This design was run with modified .lib files in place of the original ASAP7 PDK's. Gate delays, capacitances and power were changed (see the excerpt below), so these are not the results of the original ASAP7. The PDK's .lef, .gds and wire RC files are unchanged.

--- src/rtl/start_delay_gen.sv ---
`timescale 1ns/1ps
// ---------------------------------------------------------------------------
// start_delay_gen
//
// Pseudo-random start-stimulus generator for the reaction-timer datapath.
// After a rising edge on arm it waits (MIN_TICKS + lfsr) delay ticks of
// TICK_DIV clocks each, then raises start and holds it until clr. A clr
// during the wait is a false start: the round aborts without start ever
// rising and the sticky false_start flag is set.
//
// Handshake: arm is a level request, and only its rising edge starts a
// round. clr is a single-cycle or level acknowledge. It ends the round in
// WAIT or FIRE and is ignored in IDLE. start stays high from the firing edge
// until the edge that samples clr in FIRE.
//
// Ports
//   clk          in   system clock, rising edge
//   ar           in   asynchronous reset, active-high
//   arm          in   round request (level, synchronous)
//   clr          in   round clear / player press (synchronous)
//   start        out  stimulus to counter FSM (registered)
//   busy         out  high whenever the FSM is not IDLE
//   false_start  out  sticky: clr arrived during WAIT
//   lfsr_q       out  current 8-bit LFSR value (debug)
// ---------------------------------------------------------------------------
module start_delay_gen #(
  parameter int TICK_DIV  = 10000,
  parameter int MIN_TICKS = 250
) (
  input  logic       clk,
  input  logic       ar,
  input  logic       arm,
  input  logic       clr,
  output logic       start,
  output logic       busy,
  output logic       false_start,
  output logic [7:0] lfsr_q
);

  typedef enum logic [1:0] {
    S_IDLE = 2'd0,
    S_WAIT = 2'd1,
    S_FIRE = 2'd2
  } state_t;

  // Prescaler wrap value held in 16 bits, so TICK_DIV = 65536 still fits.
  localparam logic [15:0] PS_LAST    = 16'(TICK_DIV - 1);
  localparam logic [8:0]  MIN_TICKS9 = 9'(MIN_TICKS);

  state_t      state_q;
  logic        arm_q;
  logic [8:0]  dly_q;
  logic [15:0] ps_q;

  logic [7:0]  lfsr_d;
  logic [8:0]  dly_d;
  logic        arm_rise;

  // Fibonacci taps 8,6,5,4: maximal length, so a nonzero seed never
  // reaches zero.
  assign lfsr_d   = {lfsr_q[6:0], lfsr_q[7] ^ lfsr_q[5] ^ lfsr_q[4] ^ lfsr_q[3]};
  // The delay uses the value before this edge's shift. The 9-bit sum cannot
  // overflow.
  assign dly_d    = MIN_TICKS9 + {1'b0, lfsr_q};
  assign arm_rise = arm & ~arm_q;
  assign busy     = (state_q != S_IDLE);

  always_ff @(posedge clk or posedge ar) begin
    if (ar) begin
      state_q     <= S_IDLE;
      arm_q       <= 1'b0;
      dly_q       <= '0;
      ps_q        <= '0;
      lfsr_q      <= 8'h01;
      start       <= 1'b0;
      false_start <= 1'b0;
    end else begin
      lfsr_q <= lfsr_d;
      arm_q  <= arm;
      case (state_q)
        S_IDLE: begin
          // clr is deliberately ignored here, even on the accept edge.
          if (arm_rise) begin
            dly_q       <= dly_d;
            ps_q        <= '0;
            false_start <= 1'b0;
            state_q     <= S_WAIT;
          end
        end
        S_WAIT: begin
          // A press beats a coincident final tick, so start never pulses.
          if (clr) begin
            false_start <= 1'b1;
            state_q     <= S_IDLE;
          end else if (ps_q == PS_LAST) begin
            ps_q  <= '0;
            dly_q <= dly_q - 9'd1;
            if (dly_q == 9'd1) begin
              start   <= 1'b1;
              state_q <= S_FIRE;
            end
          end else begin
            ps_q <= ps_q + 16'd1;
          end
        end
        S_FIRE: begin
          if (clr) begin
            start   <= 1'b0;
            state_q <= S_IDLE;
          end
        end
        default: begin
          start   <= 1'b0;
          state_q <= S_IDLE;
        end
      endcase
    end
  end

endmodule

--- config.mk ---
export PLATFORM = asap7
export DESIGN_NAME = start_delay_gen
export DESIGN_NICKNAME = d
export VERILOG_FILES = /design/src/rtl/start_delay_gen.sv
export SDC_FILE = /design/constraint.sdc
export NUM_CORES = 1
export LEC_CHECK = 0
export BUFFER_PORTS_ARGS = -buffer_cell BUFx2_ASAP7_75t_R
export CELL_PAD_IN_SITES_DETAIL_PLACEMENT = 1
export CELL_PAD_IN_SITES_GLOBAL_PLACEMENT = 1
export CORE_MARGIN = 0.5
export CORE_UTILIZATION = 49
export CORNER = WC
export DETAILED_ROUTE_END_ITERATION = 8
export PLACE_DENSITY_LB_ADDON = 0.1
export REMOVE_ABC_BUFFERS = 1
export SETUP_SLACK_MARGIN = 10.0
export SLEW_MARGIN = 20
export SYNTH_ARGS = -nofsm -noshare
export SYNTH_HDL_FRONTEND = slang
export SYNTH_SLANG_ARGS = --single-unit
export WC_NLDM_LIB_FILES = /design/modified/asap7sc7p5t_AO_RVT_SS_nldm_211120.lib /design/modified/asap7sc7p5t_INVBUF_RVT_SS_nldm_220122.lib /design/modified/asap7sc7p5t_OA_RVT_SS_nldm_211120.lib /design/modified/asap7sc7p5t_SIMPLE_RVT_SS_nldm_211120.lib /design/modified/asap7sc7p5t_SEQ_RVT_SS_nldm_220123.lib
--- constraint.sdc ---
# times in ps, capacitances in fF
create_clock -name clk -period 715 [get_ports clk]
set_clock_uncertainty 20 [all_clocks]
set_input_delay 143 -clock clk [delete_from_list [all_inputs] [get_ports clk]]
set_output_delay 143 -clock clk [all_outputs]
set_load 5 [all_outputs]
--- asap7_excerpts/config.mk ---
# From asap7/config.mk (excerpt)
# The design's config.mk overrides what is set with ?=.
export DONT_USE_CELLS          = *x1p*_ASAP7* *xp*_ASAP7*
export DONT_USE_CELLS          += SDF* ICG*
export MIN_ROUTING_LAYER       ?= M2
export MIN_CLK_ROUTING_LAYER   ?= M4
export MAX_ROUTING_LAYER       ?= M7
--- asap7_excerpts/tech.lef ---
# From asap7/lef/asap7_tech_1x_201209.lef (excerpt)
LAYER M1
  TYPE ROUTING ;
  DIRECTION VERTICAL ;
  PITCH 0.036 ;
  WIDTH 0.018 ;
END M1
LAYER M2
  TYPE ROUTING ;
  DIRECTION HORIZONTAL ;
  WIDTH 0.018 ;
  PITCH 0.045 0.036 ;
END M2
LAYER M3
  TYPE ROUTING ;
  DIRECTION VERTICAL ;
  PITCH 0.036 ;
  WIDTH 0.018 ;
END M3
LAYER M4
  TYPE ROUTING ;
  DIRECTION HORIZONTAL ;
  PITCH 0.048 ;
  WIDTH 0.024 ;
END M4
LAYER M5
  TYPE ROUTING ;
  DIRECTION VERTICAL ;
  PITCH 0.048 ;
  WIDTH 0.024 ;
END M5
LAYER M6
  TYPE ROUTING ;
  DIRECTION HORIZONTAL ;
  PITCH 0.064 ;
  WIDTH 0.032 ;
END M6
LAYER M7
  TYPE ROUTING ;
  DIRECTION VERTICAL ;
  PITCH 0.064 ;
  WIDTH 0.032 ;
  TYPE ROUTING ;
  DIRECTION VERTICAL ;
END M7
# From asap7/lef/asap7sc7p5t_28_R_1x_220121a.lef (excerpt)
SITE asap7sc7p5t
  CLASS CORE ;
  SIZE 0.054 BY 0.270 ;
END asap7sc7p5t
--- asap7_excerpts/setRC.tcl ---
# From asap7/setRC.tcl (excerpt)
# kohm/um and fF/um, for estimates until the routed wires are extracted.
set_layer_rc -layer M2 -resistance 4.62311E-02 -capacitance 1.84542E-01
set_layer_rc -layer M3 -resistance 3.63251E-02 -capacitance 1.53955E-01
set_layer_rc -layer M4 -resistance 2.03083E-02 -capacitance 1.89434E-01
set_layer_rc -layer M5 -resistance 1.93005E-02 -capacitance 1.71593E-01
set_layer_rc -layer M6 -resistance 1.18619E-02 -capacitance 1.76146E-01
set_layer_rc -layer M7 -resistance 1.25311E-02 -capacitance 1.47030E-01
set_wire_rc -signal -resistance 3.23151E-02 -capacitance 1.73323E-01
set_wire_rc -clock -resistance 5.13971E-02 -capacitance 1.44549E-01
--- asap7_excerpts/modified/cells.lib ---
/* modified .lib (not the original values) */
/* An excerpt, not the whole library; the values are the modified ones that the flow read. Cells:
   for some kinds of gate, the type with the most total area after synthesis (run 1). Some cells of
   the worst setup path after synthesis (run 1) are included. Delay tables are given for some arcs
   of that path, cut to the rows and columns near its slews and loads. Of an arc's conditions, only
   those that set its delay on the path are kept. Further tables are examples, with their first few
   index points only. Units and nominal conditions, the same in each file, are given once.
   Everything else is left out. */
/* /design/modified/asap7sc7p5t_AO_RVT_SS_nldm_211120.lib (modified) */
library (asap7sc7p5t_AO_RVT_SS_nldm_211120) {
  delay_model : table_lookup;
  capacitive_load_unit (1,ff);
  leakage_power_unit : "1pW";
  time_unit : "1ps";
  voltage_unit : "1V";
  nom_voltage : 0.63;
  lu_table_template (delay_template_7x7_x1) {
    variable_1 : input_net_transition;
    variable_2 : total_output_net_capacitance;
  }
  cell (AO21x1_ASAP7_75t_R) {
    area : 0.08748;
    leakage_power () {
      value : 2919.89;
    }
    pin (Y) {
      direction : output;
      function : "(A1 * A2) + (B)";
      max_capacitance : 46.08;
      timing () {
        related_pin : "A1";
        timing_sense : positive_unate;
        timing_type : combinational;
        cell_rise (delay_template_7x7_x1) {
          index_1 ("5, 10, 20");
          index_2 ("0.72, 1.44, 2.88");
          values ( \
            "30.4177, 36.8904, 48.8156", \
            "31.9743, 38.4508, 50.3743", \
            "34.9849, 41.4191, 53.3465" \
          );
        }
      }
    }
    pin (A1) {
      direction : input;
      capacitance : 0.452765;
    }
    pin (A2) {
      direction : input;
      capacitance : 0.464862;
    }
    pin (B) {
      direction : input;
      capacitance : 0.465644;
    }
  }
}
/* /design/modified/asap7sc7p5t_INVBUF_RVT_SS_nldm_220122.lib (modified) */
library (asap7sc7p5t_INVBUF_RVT_SS_nldm_211120) {
  lu_table_template (delay_template_7x7_x1) {
    variable_1 : input_net_transition;
    variable_2 : total_output_net_capacitance;
  }
  cell (BUFx2_ASAP7_75t_R) {
    area : 0.0729;
    leakage_power () {
      value : 1961.34;
    }
    pin (Y) {
      direction : output;
      function : "A";
      max_capacitance : 92.16;
      timing () {
        related_pin : "A";
        timing_sense : positive_unate;
        timing_type : combinational;
        cell_rise (delay_template_7x7_x1) {
          index_1 ("5, 10");
          index_2 ("1.44, 2.88, 5.76");
          values ( \
            "23.4308, 28.5166, 37.7908", \
            "25.252, 30.3606, 39.5393" \
          );
        }
      }
    }
    pin (A) {
      direction : input;
      capacitance : 0.430525;
    }
  }
  cell (INVx1_ASAP7_75t_R) {
    area : 0.04374;
    leakage_power () {
      value : 997.093;
    }
    pin (Y) {
      direction : output;
      function : "!A";
      max_capacitance : 46.08;
      timing () {
        related_pin : "A";
        timing_sense : negative_unate;
        timing_type : combinational;
        cell_rise (delay_template_7x7_x1) {
          index_1 ("5, 10, 20");
          index_2 ("0.72, 1.44");
          values ( \
            "12.2213, 17.9867", \
            "14.3978, 20.2029", \
            "18.7083, 24.6354" \
          );
        }
      }
    }
    pin (A) {
      direction : input;
      capacitance : 0.584554;
    }
  }
}
/* /design/modified/asap7sc7p5t_OA_RVT_SS_nldm_211120.lib (modified) */
library (asap7sc7p5t_OA_RVT_SS_nldm_211120) {
  lu_table_template (delay_template_7x7_x1) {
    variable_1 : input_net_transition;
    variable_2 : total_output_net_capacitance;
  }
  cell (OA211x2_ASAP7_75t_R) {
    area : 0.11664;
    leakage_power () {
      value : 4309.86;
    }
    pin (Y) {
      direction : output;
      function : "(A1 * B * C) + (A2 * B * C)";
      max_capacitance : 92.16;
      timing () {
        related_pin : "A1";
        timing_sense : positive_unate;
        timing_type : combinational;
        cell_rise (delay_template_7x7_x1) {
          index_1 ("5, 10");
          index_2 ("1.44, 2.88");
          values ( \
            "37.4556, 43.9148", \
            "38.8292, 45.2726" \
          );
        }
      }
    }
    pin (A1) {
      direction : input;
      capacitance : 0.479669;
    }
    pin (A2) {
      direction : input;
      capacitance : 0.510287;
    }
    pin (B) {
      direction : input;
      capacitance : 0.386839;
    }
    pin (C) {
      direction : input;
      capacitance : 0.397665;
    }
  }
}
/* /design/modified/asap7sc7p5t_SIMPLE_RVT_SS_nldm_211120.lib (modified) */
library (asap7sc7p5t_SIMPLE_RVT_SS_nldm_211120) {
  lu_table_template (delay_template_7x7_x1) {
    variable_1 : input_net_transition;
    variable_2 : total_output_net_capacitance;
  }
  power_lut_template (power_template_7x7_x1) {
    variable_1 : input_transition_time;
    variable_2 : total_output_net_capacitance;
  }
  cell (AND2x2_ASAP7_75t_R) {
    area : 0.08748;
    leakage_power () {
      value : 3861.97;
    }
    pin (Y) {
      direction : output;
      function : "(A * B)";
      max_capacitance : 92.16;
      internal_power () {
        related_pin : "B";
        rise_power (power_template_7x7_x1) {
          index_1 ("5, 10, 20");
          index_2 ("1.44, 2.88");
          values ( \
            "0.0680355, 0.071", \
            "0.0672035, 0.0699715", \
            "0.0654635, 0.0680272" \
          );
        }
      }
    }
    pin (A) {
      direction : input;
      capacitance : 0.380372;
    }
    pin (B) {
      direction : input;
      capacitance : 0.41683;
    }
  }
  cell (AND2x4_ASAP7_75t_R) {
    area : 0.1458;
    pin (Y) {
      direction : output;
      function : "(A * B)";
      max_capacitance : 184.32;
      timing () {
        related_pin : "B";
        timing_sense : positive_unate;
        timing_type : combinational;
        cell_rise (delay_template_7x7_x1) {
          index_1 ("10, 20");
          index_2 ("2.88, 5.76, 11.52");
          values ( \
            "26.6687, 31.9532, 41.3161", \
            "29.8052, 35.0727, 44.4442" \
          );
        }
      }
    }
    pin (A) {
      direction : input;
      capacitance : 0.809891;
    }
    pin (B) {
      direction : input;
      capacitance : 0.777642;
    }
  }
  cell (NAND2x1_ASAP7_75t_R) {
    area : 0.08748;
    leakage_power () {
      value : 1866.42;
    }
    pin (Y) {
      direction : output;
      function : "(!A) + (!B)";
      max_capacitance : 46.08;
      timing () {
        related_pin : "A";
        timing_sense : negative_unate;
        timing_type : combinational;
        cell_rise (delay_template_7x7_x1) {
          index_1 ("5, 10, 20");
          index_2 ("0.72, 1.44, 2.88");
          values ( \
            "12.9827, 17.0994, 25.1592", \
            "14.4088, 18.5608, 26.6541", \
            "17.4771, 21.6039, 29.6974" \
          );
        }
      }
    }
    pin (A) {
      direction : input;
      capacitance : 0.897152;
    }
    pin (B) {
      direction : input;
      capacitance : 0.896711;
    }
  }
  cell (NOR2x1_ASAP7_75t_R) {
    area : 0.08748;
    leakage_power () {
      value : 1352.53;
    }
    pin (Y) {
      direction : output;
      function : "(!A * !B)";
      max_capacitance : 46.08;
      timing () {
        related_pin : "A";
        timing_sense : negative_unate;
        timing_type : combinational;
        cell_rise (delay_template_7x7_x1) {
          index_1 ("5, 10");
          index_2 ("0.72, 1.44");
          values ( \
            "19.3831, 25.8468", \
            "21.6518, 28.1633" \
          );
        }
      }
    }
    pin (A) {
      direction : input;
      capacitance : 0.930803;
    }
    pin (B) {
      direction : input;
      capacitance : 0.946097;
    }
  }
  cell (OR3x1_ASAP7_75t_R) {
    area : 0.08748;
    leakage_power () {
      value : 1826.64;
    }
    pin (Y) {
      direction : output;
      function : "(A) + (B) + (C)";
      max_capacitance : 46.08;
    }
    pin (A) {
      direction : input;
      capacitance : 0.543687;
    }
    pin (B) {
      direction : input;
      capacitance : 0.505794;
    }
    pin (C) {
      direction : input;
      capacitance : 0.50631;
    }
  }
  cell (OR4x1_ASAP7_75t_R) {
    area : 0.10206;
    pin (Y) {
      direction : output;
      function : "(A) + (B) + (C) + (D)";
      max_capacitance : 46.08;
      timing () {
        related_pin : "C";
        timing_sense : positive_unate;
        timing_type : combinational;
        cell_fall (delay_template_7x7_x1) {
          index_1 ("40, 80");
          index_2 ("1.44, 2.88");
          values ( \
            "71.1982, 81.7131", \
            "77.9688, 88.5437" \
          );
        }
      }
    }
    pin (A) {
      direction : input;
      capacitance : 0.548448;
    }
    pin (B) {
      direction : input;
      capacitance : 0.504781;
    }
    pin (C) {
      direction : input;
      capacitance : 0.500794;
    }
    pin (D) {
      direction : input;
      capacitance : 0.519697;
    }
  }
  cell (OR5x1_ASAP7_75t_R) {
    area : 0.11664;
    pin (Y) {
      direction : output;
      function : "(A) + (B) + (C) + (D) + (E)";
      max_capacitance : 46.08;
      timing () {
        related_pin : "E";
        timing_sense : positive_unate;
        timing_type : combinational;
        cell_fall (delay_template_7x7_x1) {
          index_1 ("10, 20, 40");
          index_2 ("0.72, 1.44");
          values ( \
            "74.6741, 82.0517", \
            "76.6619, 84.0265", \
            "79.8686, 87.2293" \
          );
        }
      }
    }
    pin (A) {
      direction : input;
      capacitance : 0.478227;
    }
    pin (B) {
      direction : input;
      capacitance : 0.430392;
    }
    pin (C) {
      direction : input;
      capacitance : 0.428862;
    }
    pin (D) {
      direction : input;
      capacitance : 0.430129;
    }
    pin (E) {
      direction : input;
      capacitance : 0.466953;
    }
  }
  cell (TIEHIx1_ASAP7_75t_R) {
    area : 0.04374;
    leakage_power () {
      value : 1.12852;
    }
    pin (H) {
      direction : output;
      function : "1";
    }
  }
  cell (XNOR2x2_ASAP7_75t_R) {
    area : 0.16038;
    leakage_power () {
      value : 6855.12;
    }
    pin (Y) {
      direction : output;
      function : "(A * B) + (!A * !B)";
      max_capacitance : 92.16;
      internal_power () {
        related_pin : "B";
        when : "!A";
        rise_power (power_template_7x7_x1) {
          index_1 ("5, 10, 20");
          index_2 ("1.44, 2.88, 5.76");
          values ( \
            "0.280861, 0.284868, 0.288747", \
            "0.278291, 0.282214, 0.286108", \
            "0.275756, 0.279701, 0.283615" \
          );
        }
      }
    }
    pin (A) {
      direction : input;
      capacitance : 0.830016;
    }
    pin (B) {
      direction : input;
      capacitance : 0.790088;
    }
  }
  cell (XOR2x2_ASAP7_75t_R) {
    area : 0.16038;
    pin (Y) {
      direction : output;
      function : "(A * !B) + (!A * B)";
      max_capacitance : 92.16;
      timing () {
        related_pin : "B";
        timing_sense : negative_unate;
        timing_type : combinational;
        when : "A";
        cell_rise (delay_template_7x7_x1) {
          index_1 ("20, 40, 80");
          index_2 ("1.44, 2.88");
          values ( \
            "48.4954, 53.9401", \
            "54.5393, 59.9689", \
            "63.5526, 68.9685" \
          );
        }
      }
    }
    pin (A) {
      direction : input;
      capacitance : 0.779475;
    }
    pin (B) {
      direction : input;
      capacitance : 0.829064;
    }
  }
}
/* /design/modified/asap7sc7p5t_SEQ_RVT_SS_nldm_220123.lib (modified) */
library (asap7sc7p5t_SEQ_RVT_SS_nldm_220123) {
  lu_table_template (delay_template_7x7) {
    variable_1 : input_net_transition;
    variable_2 : total_output_net_capacitance;
  }
  power_lut_template (passive_power_template_7x1) {
    variable_1 : input_transition_time;
  }
  cell (DFFASRHQNx1_ASAP7_75t_R) {
    area : 0.37908;
    leakage_power () {
      value : 6767.42;
    }
    pin (QN) {
      direction : output;
      function : "IQN";
      max_capacitance : 46.08;
      timing () {
        related_pin : "CLK";
        timing_sense : non_unate;
        timing_type : rising_edge;
        cell_fall (delay_template_7x7) {
          index_1 ("5, 10, 20");
          index_2 ("2.88, 5.76");
          values ( \
            "128.829, 154.311", \
            "131.13, 156.595", \
            "135.697, 161.173" \
          );
        }
      }
    }
    pin (CLK) {
      direction : input;
      capacitance : 0.433982;
      internal_power () {
        when : "(!D * !RESETN * !SETN * !QN)";
        rise_power (passive_power_template_7x1) {
          index_1 ("5, 10");
          values ( \
            "0.108257, 0.107455" \
          );
        }
      }
    }
    pin (D) {
      direction : input;
      capacitance : 0.527811;
    }
    pin (RESETN) {
      direction : input;
      capacitance : 0.704025;
    }
    pin (SETN) {
      direction : input;
      capacitance : 1.02641;
    }
    ff (IQN,IQNN) {
      clear : "!SETN";
      clocked_on : "CLK";
      next_state : "!D";
      preset : "!RESETN";
    }
  }
}
The following results are with the modified .lib, not the original.
# Cells and area after synthesis (run 1), for the excerpt's cell types
# synth_cells_by_type
cell_type,count,area_um2
DFFASRHQNx1,38,14.405
AND2x2,14,1.225
XNOR2x2,7,1.123
OA211x2,9,1.050
BUFx2,14,1.021
INVx1,23,1.006
OR3x1,11,0.962
AO21x1,10,0.875
XOR2x2,4,0.642
NAND2x1,7,0.612
NOR2x1,3,0.262
OR5x1,2,0.233
OR4x1,2,0.204
AND2x4,1,0.146
TIEHIx1,1,0.044
other types (22),65,7.421
total,211,31.230

# Cell delays on the worst setup path before layout (run 1)
# No wires, ideal clock.
# synth_launch
path_type,register to register
launch_clock_arrival_ps,0.0
# synth_arcs
cell_type,arc,edges,in_slew_ps,fanout,output_load_fF,arc_delay_ps
DFFASRHQNx1,CLK to QN,rise to fall,0.0,5,3.19,129.3
OR5x1,C to Y,fall to fall,78.1,4,1.92,94.2
OR4x1,C to Y,fall to fall,41.2,4,1.94,75.1
OR5x1,E to Y,fall to fall,37.5,2,1.25,84.9
XOR2x2,B to Y,fall to rise,34.0,1,0.78,50.2
AND2x4,B to Y,rise to rise,14.3,1,0.53,23.7
# synth_path_end
t_arrival_ps,457.3
t_required_ps,653.6
path_slack_ps,196.3

The following results are with the modified .lib, not the original.
==> results of run 1 <==
[metal layers]
metal,up-vias,global-route usage (%),share of wire (%)
M3,100,18.4,49
M4,12,2.84,7.8
M1,770,-,-
M7,-,0,0
M6,0,0,0
M2,1218,23.4,42
M5,0,1.92,1.4
[worst paths after layout]
path / startpoint / end / slack [ps] / depth (start not counted)
worst max-delay path: state_q[0]$_DFFE_PP0P_ / dly_q[4]$_DFFE_PP0P_ / 141 / 5
worst min-delay path: arm / arm_q$_DFF_PP0_ / 43 / 1
worst max register to register: state_q[0]$_DFFE_PP0P_ / dly_q[4]$_DFFE_PP0P_ / 141 / 5
worst min register to register: lfsr_q[0]$_DFF_PP1_ / lfsr_q[1]$_DFF_PP0_ / 79 / 1
max in group asynchronous: ar / dly_q[6]$_DFFE_PP0P_ / 459 / 3
min in group asynchronous: ar / start$_DFFE_PP0P_ / 74 / 2
[registers in the layout, summed over array words and instances, names as in the netlist]
register and count:
ps_q 16, arm_q 1, start 1, false_start 1
dly_q 9, lfsr_q 8, state_q 2
[synth_stat cells]
cell type,count,area [sq um]
DFFASRHQNx1,38,14.4
INVx1,23,1.01
AND2x2,14,1.22
BUFx2,14,1.02
OR3x1,11,0.962
AO21x1,10,0.875
OA211x2,9,1.05
OA21x2,9,0.919
AND3x1,8,0.700
OAI21x1,8,0.933
NAND2x1,7,0.612
XNOR2x2,7,1.12
AND4x1,6,0.612
AOI21x1,6,0.700
OAI22x1,4,0.583
XOR2x2,4,0.642
AO32x1,3,0.350
NAND3x1,3,0.481
NOR2x1,3,0.262
OR2x2,3,0.262
BUFx3,2,0.175
NAND2x2,2,0.292
OR4x1,2,0.204
OR5x1,2,0.233
AND2x4,1,0.146
AND3x2,1,0.102
AND4x2,1,0.117
AND5x1,1,0.117
AO21x2,1,0.102
AO22x1,1,0.131
AO31x2,1,0.233
OA22x2,1,0.146
OR2x4,1,0.117
OR3x2,1,0.102
OR4x2,1,0.117
OR5x2,1,0.131
TIEHIx1,1,0.0437
[stage by stage]
| step | area (sq um) | utilization [%] |
|---|---|---|
| 2_1_floorplan | 31.7 | - |
| 3_3_place_gp | 34.5 | 55.5 |
| 3_5_place_dp | 34.5 | 55.5 |
| 4_1_cts | 35.0 | 56.4 |
| 5_1_grt | 35.0 | 56.4 |
| 6_report | 35.0 | 56.4 |
[cells by family (layout without fill, tap and decap cells)]
kind of cell    Yosys count  count (layout)  synth area share, %
buf+inv                  39              45                 7.05
compound gates           53              53                 19.3
xor+xnor                 11              11                 5.65
simple gates             69              69                 21.8
flops                    38              38                 46.1
other cells               1              38                0.140
[report_power, final]
group | internal (mW) | switching [mW] | total, mW
logic | 0.00784 | 0.0136 | 0.0219
clock network | 0.00512 | 0.0147 | 0.0199
registers | 0.0211 | 0.00683 | 0.0281
[final cells by class]
class	instances	area, sq um
Fill cell	426	27.1
Multi-Input combinational cell	133	14.6
Sequential cell	38	14.4
Tap cell	58	1.69
Tie cell	38	1.66
Timing Repair Buffer	15	1.11
Inverter	23	1.02
Clock buffer	7	0.569
[worst max-delay path, delay by kind of cell (launching register included)]
family	cells	cell delay [ps]
AO/OA/AOI/OAI	3	218
buffers and inverters	1	70
flip-flops	1	166
AND/OR/NAND/NOR	1	65
[placed cells by master (no fill, tap or decap), types with 2 or more instances in the layout]
cell type / netlist / routed
DFFASRHQNx1: 38 / 38
TIEHIx1: 1 / 38
INVx1: 23 / 22
BUFx2: 14 / 19
AND2x2: 14 / 14
OR3x1: 11 / 11
AO21x1: 10 / 10
OA211x2: 9 / 9
OA21x2: 9 / 9
AND3x1: 8 / 8
OAI21x1: 8 / 8
NAND2x1: 7 / 7
XNOR2x2: 7 / 7
AND4x1: 6 / 6
AOI21x1: 6 / 6
XOR2x2: 4 / 4
OAI22x1: 4 / 4
NAND3x1: 3 / 3
OR2x2: 3 / 3
NOR2x1: 3 / 3
AO32x1: 3 / 3
OR5x1: 2 / 2
OR4x1: 2 / 2
NAND2x2: 2 / 2
BUFx4: 0 / 2
==> metrics.txt, run 1 <==
Syn Inst Count 211; Final min period 574 ps; H-tree depth 2; worst rel slew slack 34.3%; peak supply drop 0.571 mV; Num CTS Buffers 5; share of layout cells above drive strength 1 31.9%; largest net degree at the start of global routing 23; slowest cell delay on critical path 166 ps; die extent in y 8.98 um; first-pass GRT wire length 955 um; leakage 597 nW; CTS root buf BUFx2; Overall Power 0.0699 mW; clock latency on the worst-skew pair 72 ps; I/O pin count 15; Site Rows 29; Starting Density 50.2%; Pre-Repair DR Iteration Count 2; initial drt markers 40; Die ar. 80.7 sq um; worst setup margin 141 ps; antenna cells 0; DR DRC count 0; wl on M2 236 um; synthesis-to-layout area growth 12.2%; Post-Route WL 565 um; RSZ-0062 raised after global routing no; Max stage delay cell, worst path DFFASRHQNx1; final setup fails 0; Hold WC Path Type in2reg; Place WS 152 ps; number of synthesized register bits 38; Global Route Usage Sum 9.51%; Net count, final 258; Arr. time, crit path 595 ps; crit path max fanout 19; status completed; crit share post-route 80.3%; cts hold-fix bufs 0; routed length on M4 44 um; Synth Area per Inst 0.148 sq um; CTS tree done; Die X 8.98 um; routed vias/inst 6.73; hpwl dp 423 um; Resized cells post-CTS 0; minimum hold slack 43.4 ps; placed cells 305; synthesized cell area 31.2 sq um; CTS max path bufs 2; core area 62.2 sq um; post-synthesis sequential area ratio 46.1%; CP required 736 ps; Reg clk slew, reported paths 48 ps; routability cong. 0.557; Worst-Margin Slew 210 ps; vias in the first global route 2008; Routed wire per std cell 1.81 um; Synth cell types 37; CTS sink count 38; fmax 1740 MHz; maximum capacitance violations 0; Setup TNS 0 ps; Fin. Hold Viols 0; P per Cell Area 1990 nW/um^2; wire length on M3 276 um; setup bufs post-CTS 0; YS warnings 1; kind of critical path reg2reg; CP cell instances INVx1 > NAND2x2 > AO31x2 > OA211x2 > AO22x1; GRT Residual Overflow 0; Pins Over Slew Limit 0; Buffers on Ports 14; DRT antenna net count 0; Non-Filler Instances 312; Worst setup EP type register; Startpoint Class register; routed vias 2100
(Power assumes the default switching activity.)
==> run 2: changes to the inputs <==
--- a/config.mk
+++ b/config.mk
@@ -9,7 +9,7 @@
 export CELL_PAD_IN_SITES_DETAIL_PLACEMENT = 1
 export CELL_PAD_IN_SITES_GLOBAL_PLACEMENT = 1
 export CORE_MARGIN = 0.5
-export CORE_UTILIZATION = 49
+export CORE_UTILIZATION = 45
 export CORNER = WC
 export DETAILED_ROUTE_END_ITERATION = 8
 export PLACE_DENSITY_LB_ADDON = 0.1
==> constraint.sdc (replaced) <==
# times in ps, capacitances in fF
create_clock -name clk -period 500 [get_ports clk]
set_clock_uncertainty 20 [all_clocks]
set_input_delay 100 -clock clk [delete_from_list [all_inputs] [get_ports clk]]
set_output_delay 100 -clock clk [all_outputs]
set_load 5 [all_outputs]
The following results are with the modified .lib, not the original.
==> metrics.txt, run 2 (synthesized netlist as in run 1, its figures left out) <==
register name with the most flops ps_q; synthesis-to-layout area growth 19.3%; antenna cells 0 (unchanged); DR DRC count 0 (unchanged); peak supply drop 1.08 mV (+89%); Fin. Hold Viols 0 (unchanged); biggest regs ps_q x16, dly_q x9, lfsr_q x8; worst rel slew slack 59.2% (+25 points); H-tree depth 2 (unchanged); Num CTS Buffers 5 (unchanged); Fill cells 485 (+14%); Hold WC Path Type in2async; routed length on M4 34 um (-23%); I/O pin count 15 (unchanged); die extent in y 9.33 um (+3.9%); Arr. time, crit path 506 ps (-89 ps); minimum hold slack 12.8 ps (-30.6 ps); crit share post-route 95.7% (+15 points); Startpoint Class register; crit path max fanout 3 (-16); wl on M2 248 um (+5.1%); Worst setup EP type register; top routing layer in use M5; routability cong. 0.591 (+6.0%); Global Route Usage Sum 8.73% (-0.78 points); hpwl dp 455 um (+7.7%); CTS root buf BUFx2; Reg clk slew, reported paths 51 ps (+2 ps); most frequent cells in the layout DFFASRHQNx1, TIEHIx1, BUFx3, INVx1, BUFx2; Net count, final 282 (+9.3%); routed vias 2121 (+1.0%); CP required 527 ps (-208 ps); CTS max path bufs 2 (unchanged); Post-Route WL 589 um (+4.2%); initial drt markers 39 (-2.5%); setup slack, reg-to-reg 22 ps (-119 ps); clock latency on the worst-skew pair 73 ps (about the same); Pre-Repair DR Iteration Count 3 (+1); Multi-input gate area 14.6 sq um (unchanged); routed vias/inst 6.26 (-7.0%); FF-to-FF Start ps_q[7]$_DFFE_PP0P_; Seq. cell area 14.4 sq um (unchanged); r2r worst-path depth 6 (+1); final setup fails 0 (unchanged); Site Rows 30 (+3.4%); max reg flops 16 (unchanged); worst setup margin 21.6 ps (-119 ps); Pins Over Slew Limit 0 (unchanged); Worst-Margin Slew 131 ps (-79.7 ps); P per Cell Area 2780 nW/um^2 (+39%); Setup TNS 0 ps (unchanged); Die ar. 87.0 sq um (+7.9%); GRT Residual Overflow 0 (unchanged); leakage 646 nW (+8.3%); CTS sink count 38 (unchanged); Buffers on Ports 14 (unchanged); DRT antenna net count 0 (unchanged); CTS tree done; share of layout cells above drive strength 1 38.0% (+6.1 points); fmax 2090 MHz (+20%); Starting Density 46.7% (-3.6 points); kind of critical path reg2reg; RSZ-0062 raised after global routing no; first-pass GRT wire length 963 um (+0.84%); r2r endpoint ps_q[13]$_DFFE_PP0P_; Place WS 17.5 ps (-134 ps); Final min period 478 ps (-95.7 ps); largest net degree at the start of global routing 24 (+4.3%); vias in the first global route 2015 (+0.35%); core area 66.9 sq um (+7.7%); Die X 9.33 um (+3.9%); wire length on M3 296 um (+7.2%); maximum capacitance violations 0 (unchanged); Routed wire per std cell 1.74 um (-4.1%); status completed
run 2: cell types whose count changed in the layout (fill, tap and decap cells not counted), sizes merged:
cell	before	now
BUF	22	46
INV	23	24
run 2: per-layer routing:
metal  vias up  track usage, %
M7           -               0
M6           0               0
M5           0            1.91
M4          10            2.16
M3          83            17.2
M2        1209            21.6
M1         819               -
run 2: worst max path at each step:
stage	endpoint	from	depth (start not counted)	slack, ps
after floorplan	ps_q[15]$_DFFE_PP0P_	ps_q[5]$_DFFE_PP0P_	5	-19
after global placement	ps_q[15]$_DFFE_PP0P_	ps_q[2]$_DFFE_PP0P_	5	22
after detailed placement	ps_q[15]$_DFFE_PP0P_	ps_q[7]$_DFFE_PP0P_	5	18
after CTS	ps_q[15]$_DFFE_PP0P_	ps_q[4]$_DFFE_PP0P_	5	13
after global routing	ps_q[13]$_DFFE_PP0P_	ps_q[3]$_DFFE_PP0P_	6	13
final	ps_q[13]$_DFFE_PP0P_	ps_q[7]$_DFFE_PP0P_	6	22
run 2: worst max-delay path: stages (launching register included):
cell and delay, ps:
DFFASRHQNx1 127, OR5x1 86, OR4x1 68, BUFx3 32, OR3x1 51, XNOR2x2 43, AND2x2 26
run 2: metrics by stage:
| step | std cells | power, mW | instance area (sq um) | util, % |
|---|---|---|---|---|
| after detailed placement | 327 | 0.0737 | 36.3 | 54.2 |
| after global routing | 339 | 0.109 | 37.3 | 55.7 |
| after CTS | 337 | 0.104 | 37.1 | 55.4 |
| final | 339 | 0.104 | 37.3 | 55.7 |
| after global placement | 327 | 0.0731 | 36.3 | 54.2 |
| after floorplan | 232 | 0.0650 | 31.7 | - |
run 2: power breakdown:
part	total, mW	switching, mW	leakage (nW)	internal, mW
combinational	0.0353	0.0216	507	0.0132
clock	0.0299	0.0223	9.58	0.00760
sequential	0.0384	0.00801	130	0.0302
run 2: area by class of cell:
type	instances	share of cell area, %
Inverter	23	2.74
Clock inverter	1	0.157
Sequential cell	38	38.7
Clock buffer	7	1.57
Tap cell	60	4.70
Timing Repair Buffer	39	8.57
Tie cell	38	4.46
Multi-Input combinational cell	133	39.1
run 2: what timing repair did:
item / in CTS / in global routing
setup buffers: 1 / 2
pin swaps: 0 / 4
endpoints found under the setup margin: 1 / 4
hold endpoints to repair: 1 / 0
hold buffers: 1 / 0
gates resized for setup: 0 / 0
==> run 3: changes to the inputs <==
--- a/config.mk
+++ b/config.mk
@@ -8,6 +8,7 @@
 export BUFFER_PORTS_ARGS = -buffer_cell BUFx2_ASAP7_75t_R
 export CELL_PAD_IN_SITES_DETAIL_PLACEMENT = 1
 export CELL_PAD_IN_SITES_GLOBAL_PLACEMENT = 1
+export CORE_ASPECT_RATIO = 0.75
 export CORE_MARGIN = 0.5
 export CORE_UTILIZATION = 45
 export CORNER = WC
The following results are with the modified .lib, not the original.
==> metrics.txt, run 3 (synthesized netlist as in run 1, its figures left out) <==
clock latency on the worst-skew pair 74 ps (about the same); H-tree depth 2 (unchanged); core area 67.1 sq um (+0.26%); final core occ 55.6% (-0.058 points); r2r worst-path depth 6 (unchanged); leakage 651 nW (+0.76%); Worst setup EP type register; Switching Share 50.5% (+0.39 points); fmax 2050 MHz (-2.1%); Worst-Margin Slew 129 ps (-1.57 ps); worst rel slew slack 59.7% (+0.49 points); DRT antenna net count 0 (unchanged); P per Cell Area 2780 nW/um^2 (about the same); worst setup margin 11.3 ps (-10.3 ps); Fin. Hold Viols 0 (unchanged); die extent in y 8.21 um (-12%); slowest cell delay on critical path 129 ps (+2 ps); GR Layer Usage M3 15.9% (-1.3 points); Routed wire per std cell 1.86 um (+7.1%); CP cell instances OR5x1 > OR4x1 > BUFx3 > OR3x1 > XNOR2x2 > AND2x2; crit path max fanout 3 (unchanged); antenna cells 0 (unchanged); Buf+Inv Stages, Crit Path 1 (unchanged); routed vias/inst 6.63 (+5.9%); status completed; Net count, final 283 (+0.35%); Startpoint Class register; max reg flops 16 (unchanged); hpwl dp 460 um (+0.99%); Die X 10.6 um (+14%); Num CTS Buffers 5 (unchanged); power share of the sequential group 37.3% (+0.3 points); peak supply drop 0.758 mV (-30%); initial drt markers 59 (+51%); Final min period 489 ps (+10.3 ps); routed length on M4 43 um (+26%); CTS tree done; Starting Density 46.5% (-0.12 points); Setup TNS 0 ps (unchanged); CP top delay family simple AND/OR/NAND/NOR gates; share of layout cells above drive strength 1 38.2% (+0.22 points); synthesis-to-layout area growth 19.5%; CTS sink count 38 (unchanged); Max stage delay cell, worst path DFFASRHQNx1; wire length on M3 288 um (-2.7%); CTS root buf BUFx2; biggest regs ps_q x16, dly_q x9, lfsr_q x8; Place WS 10.9 ps (-6.58 ps); FF-to-FF Start ps_q[7]$_DFFE_PP0P_; GR Util M4 2.44% (+0.27 points); Hold WC Path Type in2async; RSZ-0062 raised after global routing yes; Site Rows 26 (-13%); first-pass GRT wire length 975 um (+1.2%); maximum capacitance violations 0 (unchanged); vias in the first global route 1987 (-1.4%); Pre-Repair DR Iteration Count 3 (unchanged); Buffers on Ports 14 (unchanged); final setup fails 0 (unchanged); CP required 524 ps (-3 ps); Global Route Usage Sum 9.03% (+0.29 points); DR DRC count 0 (unchanged); Clk pwr share 29.2% (+0.3 points); kind of critical path reg2reg; Internal 0.0507 mW (-0.72%); r2r endpoint ps_q[13]$_DFFE_PP0P_; routability cong. 0.521 (-12%); register name with the most flops ps_q; Reg clk slew, reported paths 53 ps (+2 ps); fin area 37.3 sq um (+0.16%); I/O pin count 15 (unchanged); M2 Track Usage GR 24.2% (+2.6 points); Post-Route WL 618 um (+4.9%); most frequent cells in the layout DFFASRHQNx1, TIEHIx1, BUFx3, INVx1, BUFx2; setup slack, reg-to-reg 11 ps (-10 ps); Arr. time, crit path 513 ps (+7 ps); power share of the combinational group 33.5% (-0.6 points); CTS max path bufs 2 (unchanged); switching pwr 0.0523 mW (+0.88%); crit share post-route 97.7% (+2.1 points); dpl cell area 36.0 sq um (-0.88%); largest net degree at the start of global routing 27 (+13%); Die ar. 87.2 sq um (+0.20%); Pins Over Slew Limit 0 (unchanged); routed vias 2200 (+3.7%); GRT Residual Overflow 0 (unchanged); Most Crowded Layer GR M2; wl on M2 276 um (+11%)
## run 3: changes by cell type in the layout (fill, tap and decap cells not counted)
cell    change
BUFx3       -1
BUFx6f      +1
AO31x2      +1
## run 3: layout make-up
type	count	area [sq um]
clock buffers	7	0.583
clock inverters	1	0.0583
fillers	491	29.8
inverters	23	1.02
multi-input cells	134	14.8
flip-flops and latches	38	14.4
well taps	52	1.52
tie cells	38	1.66
repair buffers	39	3.25
## run 3: power by group through the flow
stage	clock network, mW	registers [mW]	logic (mW)
detailed placement	0	0.0394	0.0336
finish	0.0302	0.0387	0.0347
global placement	0	0.0393	0.0331
global route	0.0325	0.0394	0.0368
floorplan	0	0.0386	0.0263
CTS	0.0309	0.0387	0.0338
## run 3: how the worst max path moves through the flow
stage                              startpoint  slack, ps              endpoint  cells past startpoint
after floorplan           ps_q[5]$_DFFE_PP0P_        -19  ps_q[15]$_DFFE_PP0P_                      5
after global placement    ps_q[5]$_DFFE_PP0P_         17  ps_q[15]$_DFFE_PP0P_                      5
after detailed placement  ps_q[7]$_DFFE_PP0P_         11  ps_q[15]$_DFFE_PP0P_                      5
after CTS                 ps_q[3]$_DFFE_PP0P_         10  ps_q[13]$_DFFE_PP0P_                      6
after global routing      ps_q[7]$_DFFE_PP0P_          5  ps_q[13]$_DFFE_PP0P_                      6
final                     ps_q[7]$_DFFE_PP0P_         11  ps_q[13]$_DFFE_PP0P_                      6
## run 3: timing repair
item | CTS | global route
endpoints found under the hold margin | 1 | 0
endpoints found under the setup margin | 2 | 5
cloned | 0 | 1
pin swaps | 2 | 4
gates resized for setup | 0 | 0
hold buffers | 1 | 0
setup buffers | 1 | 3
## run 3: metal layers
layer	vias up	share of wire, %
M1	824	-
M2	1268	45
M3	92	47
M4	16	7.0
M5	0	1.6
M6	0	0
M7	-	0
## run 3: stage by stage
stage / power, mW / cells / hold slack (ps)
global route: 0.109 / 332 / 5.48
CTS: 0.103 / 328 / 6.02
detailed placement: 0.0730 / 318 / 81.3
finish: 0.104 / 332 / 7.43
global placement: 0.0724 / 318 / 79.6
floorplan: 0.0650 / 232 / 56.6
## run 3: worst reg2reg max path, delay by kind of cell, from the launching register on
kind | cells | stage delay (ps)
simple gates | 4 | 235
flops | 1 | 129
buf+inv | 1 | 33
xor+xnor | 1 | 42
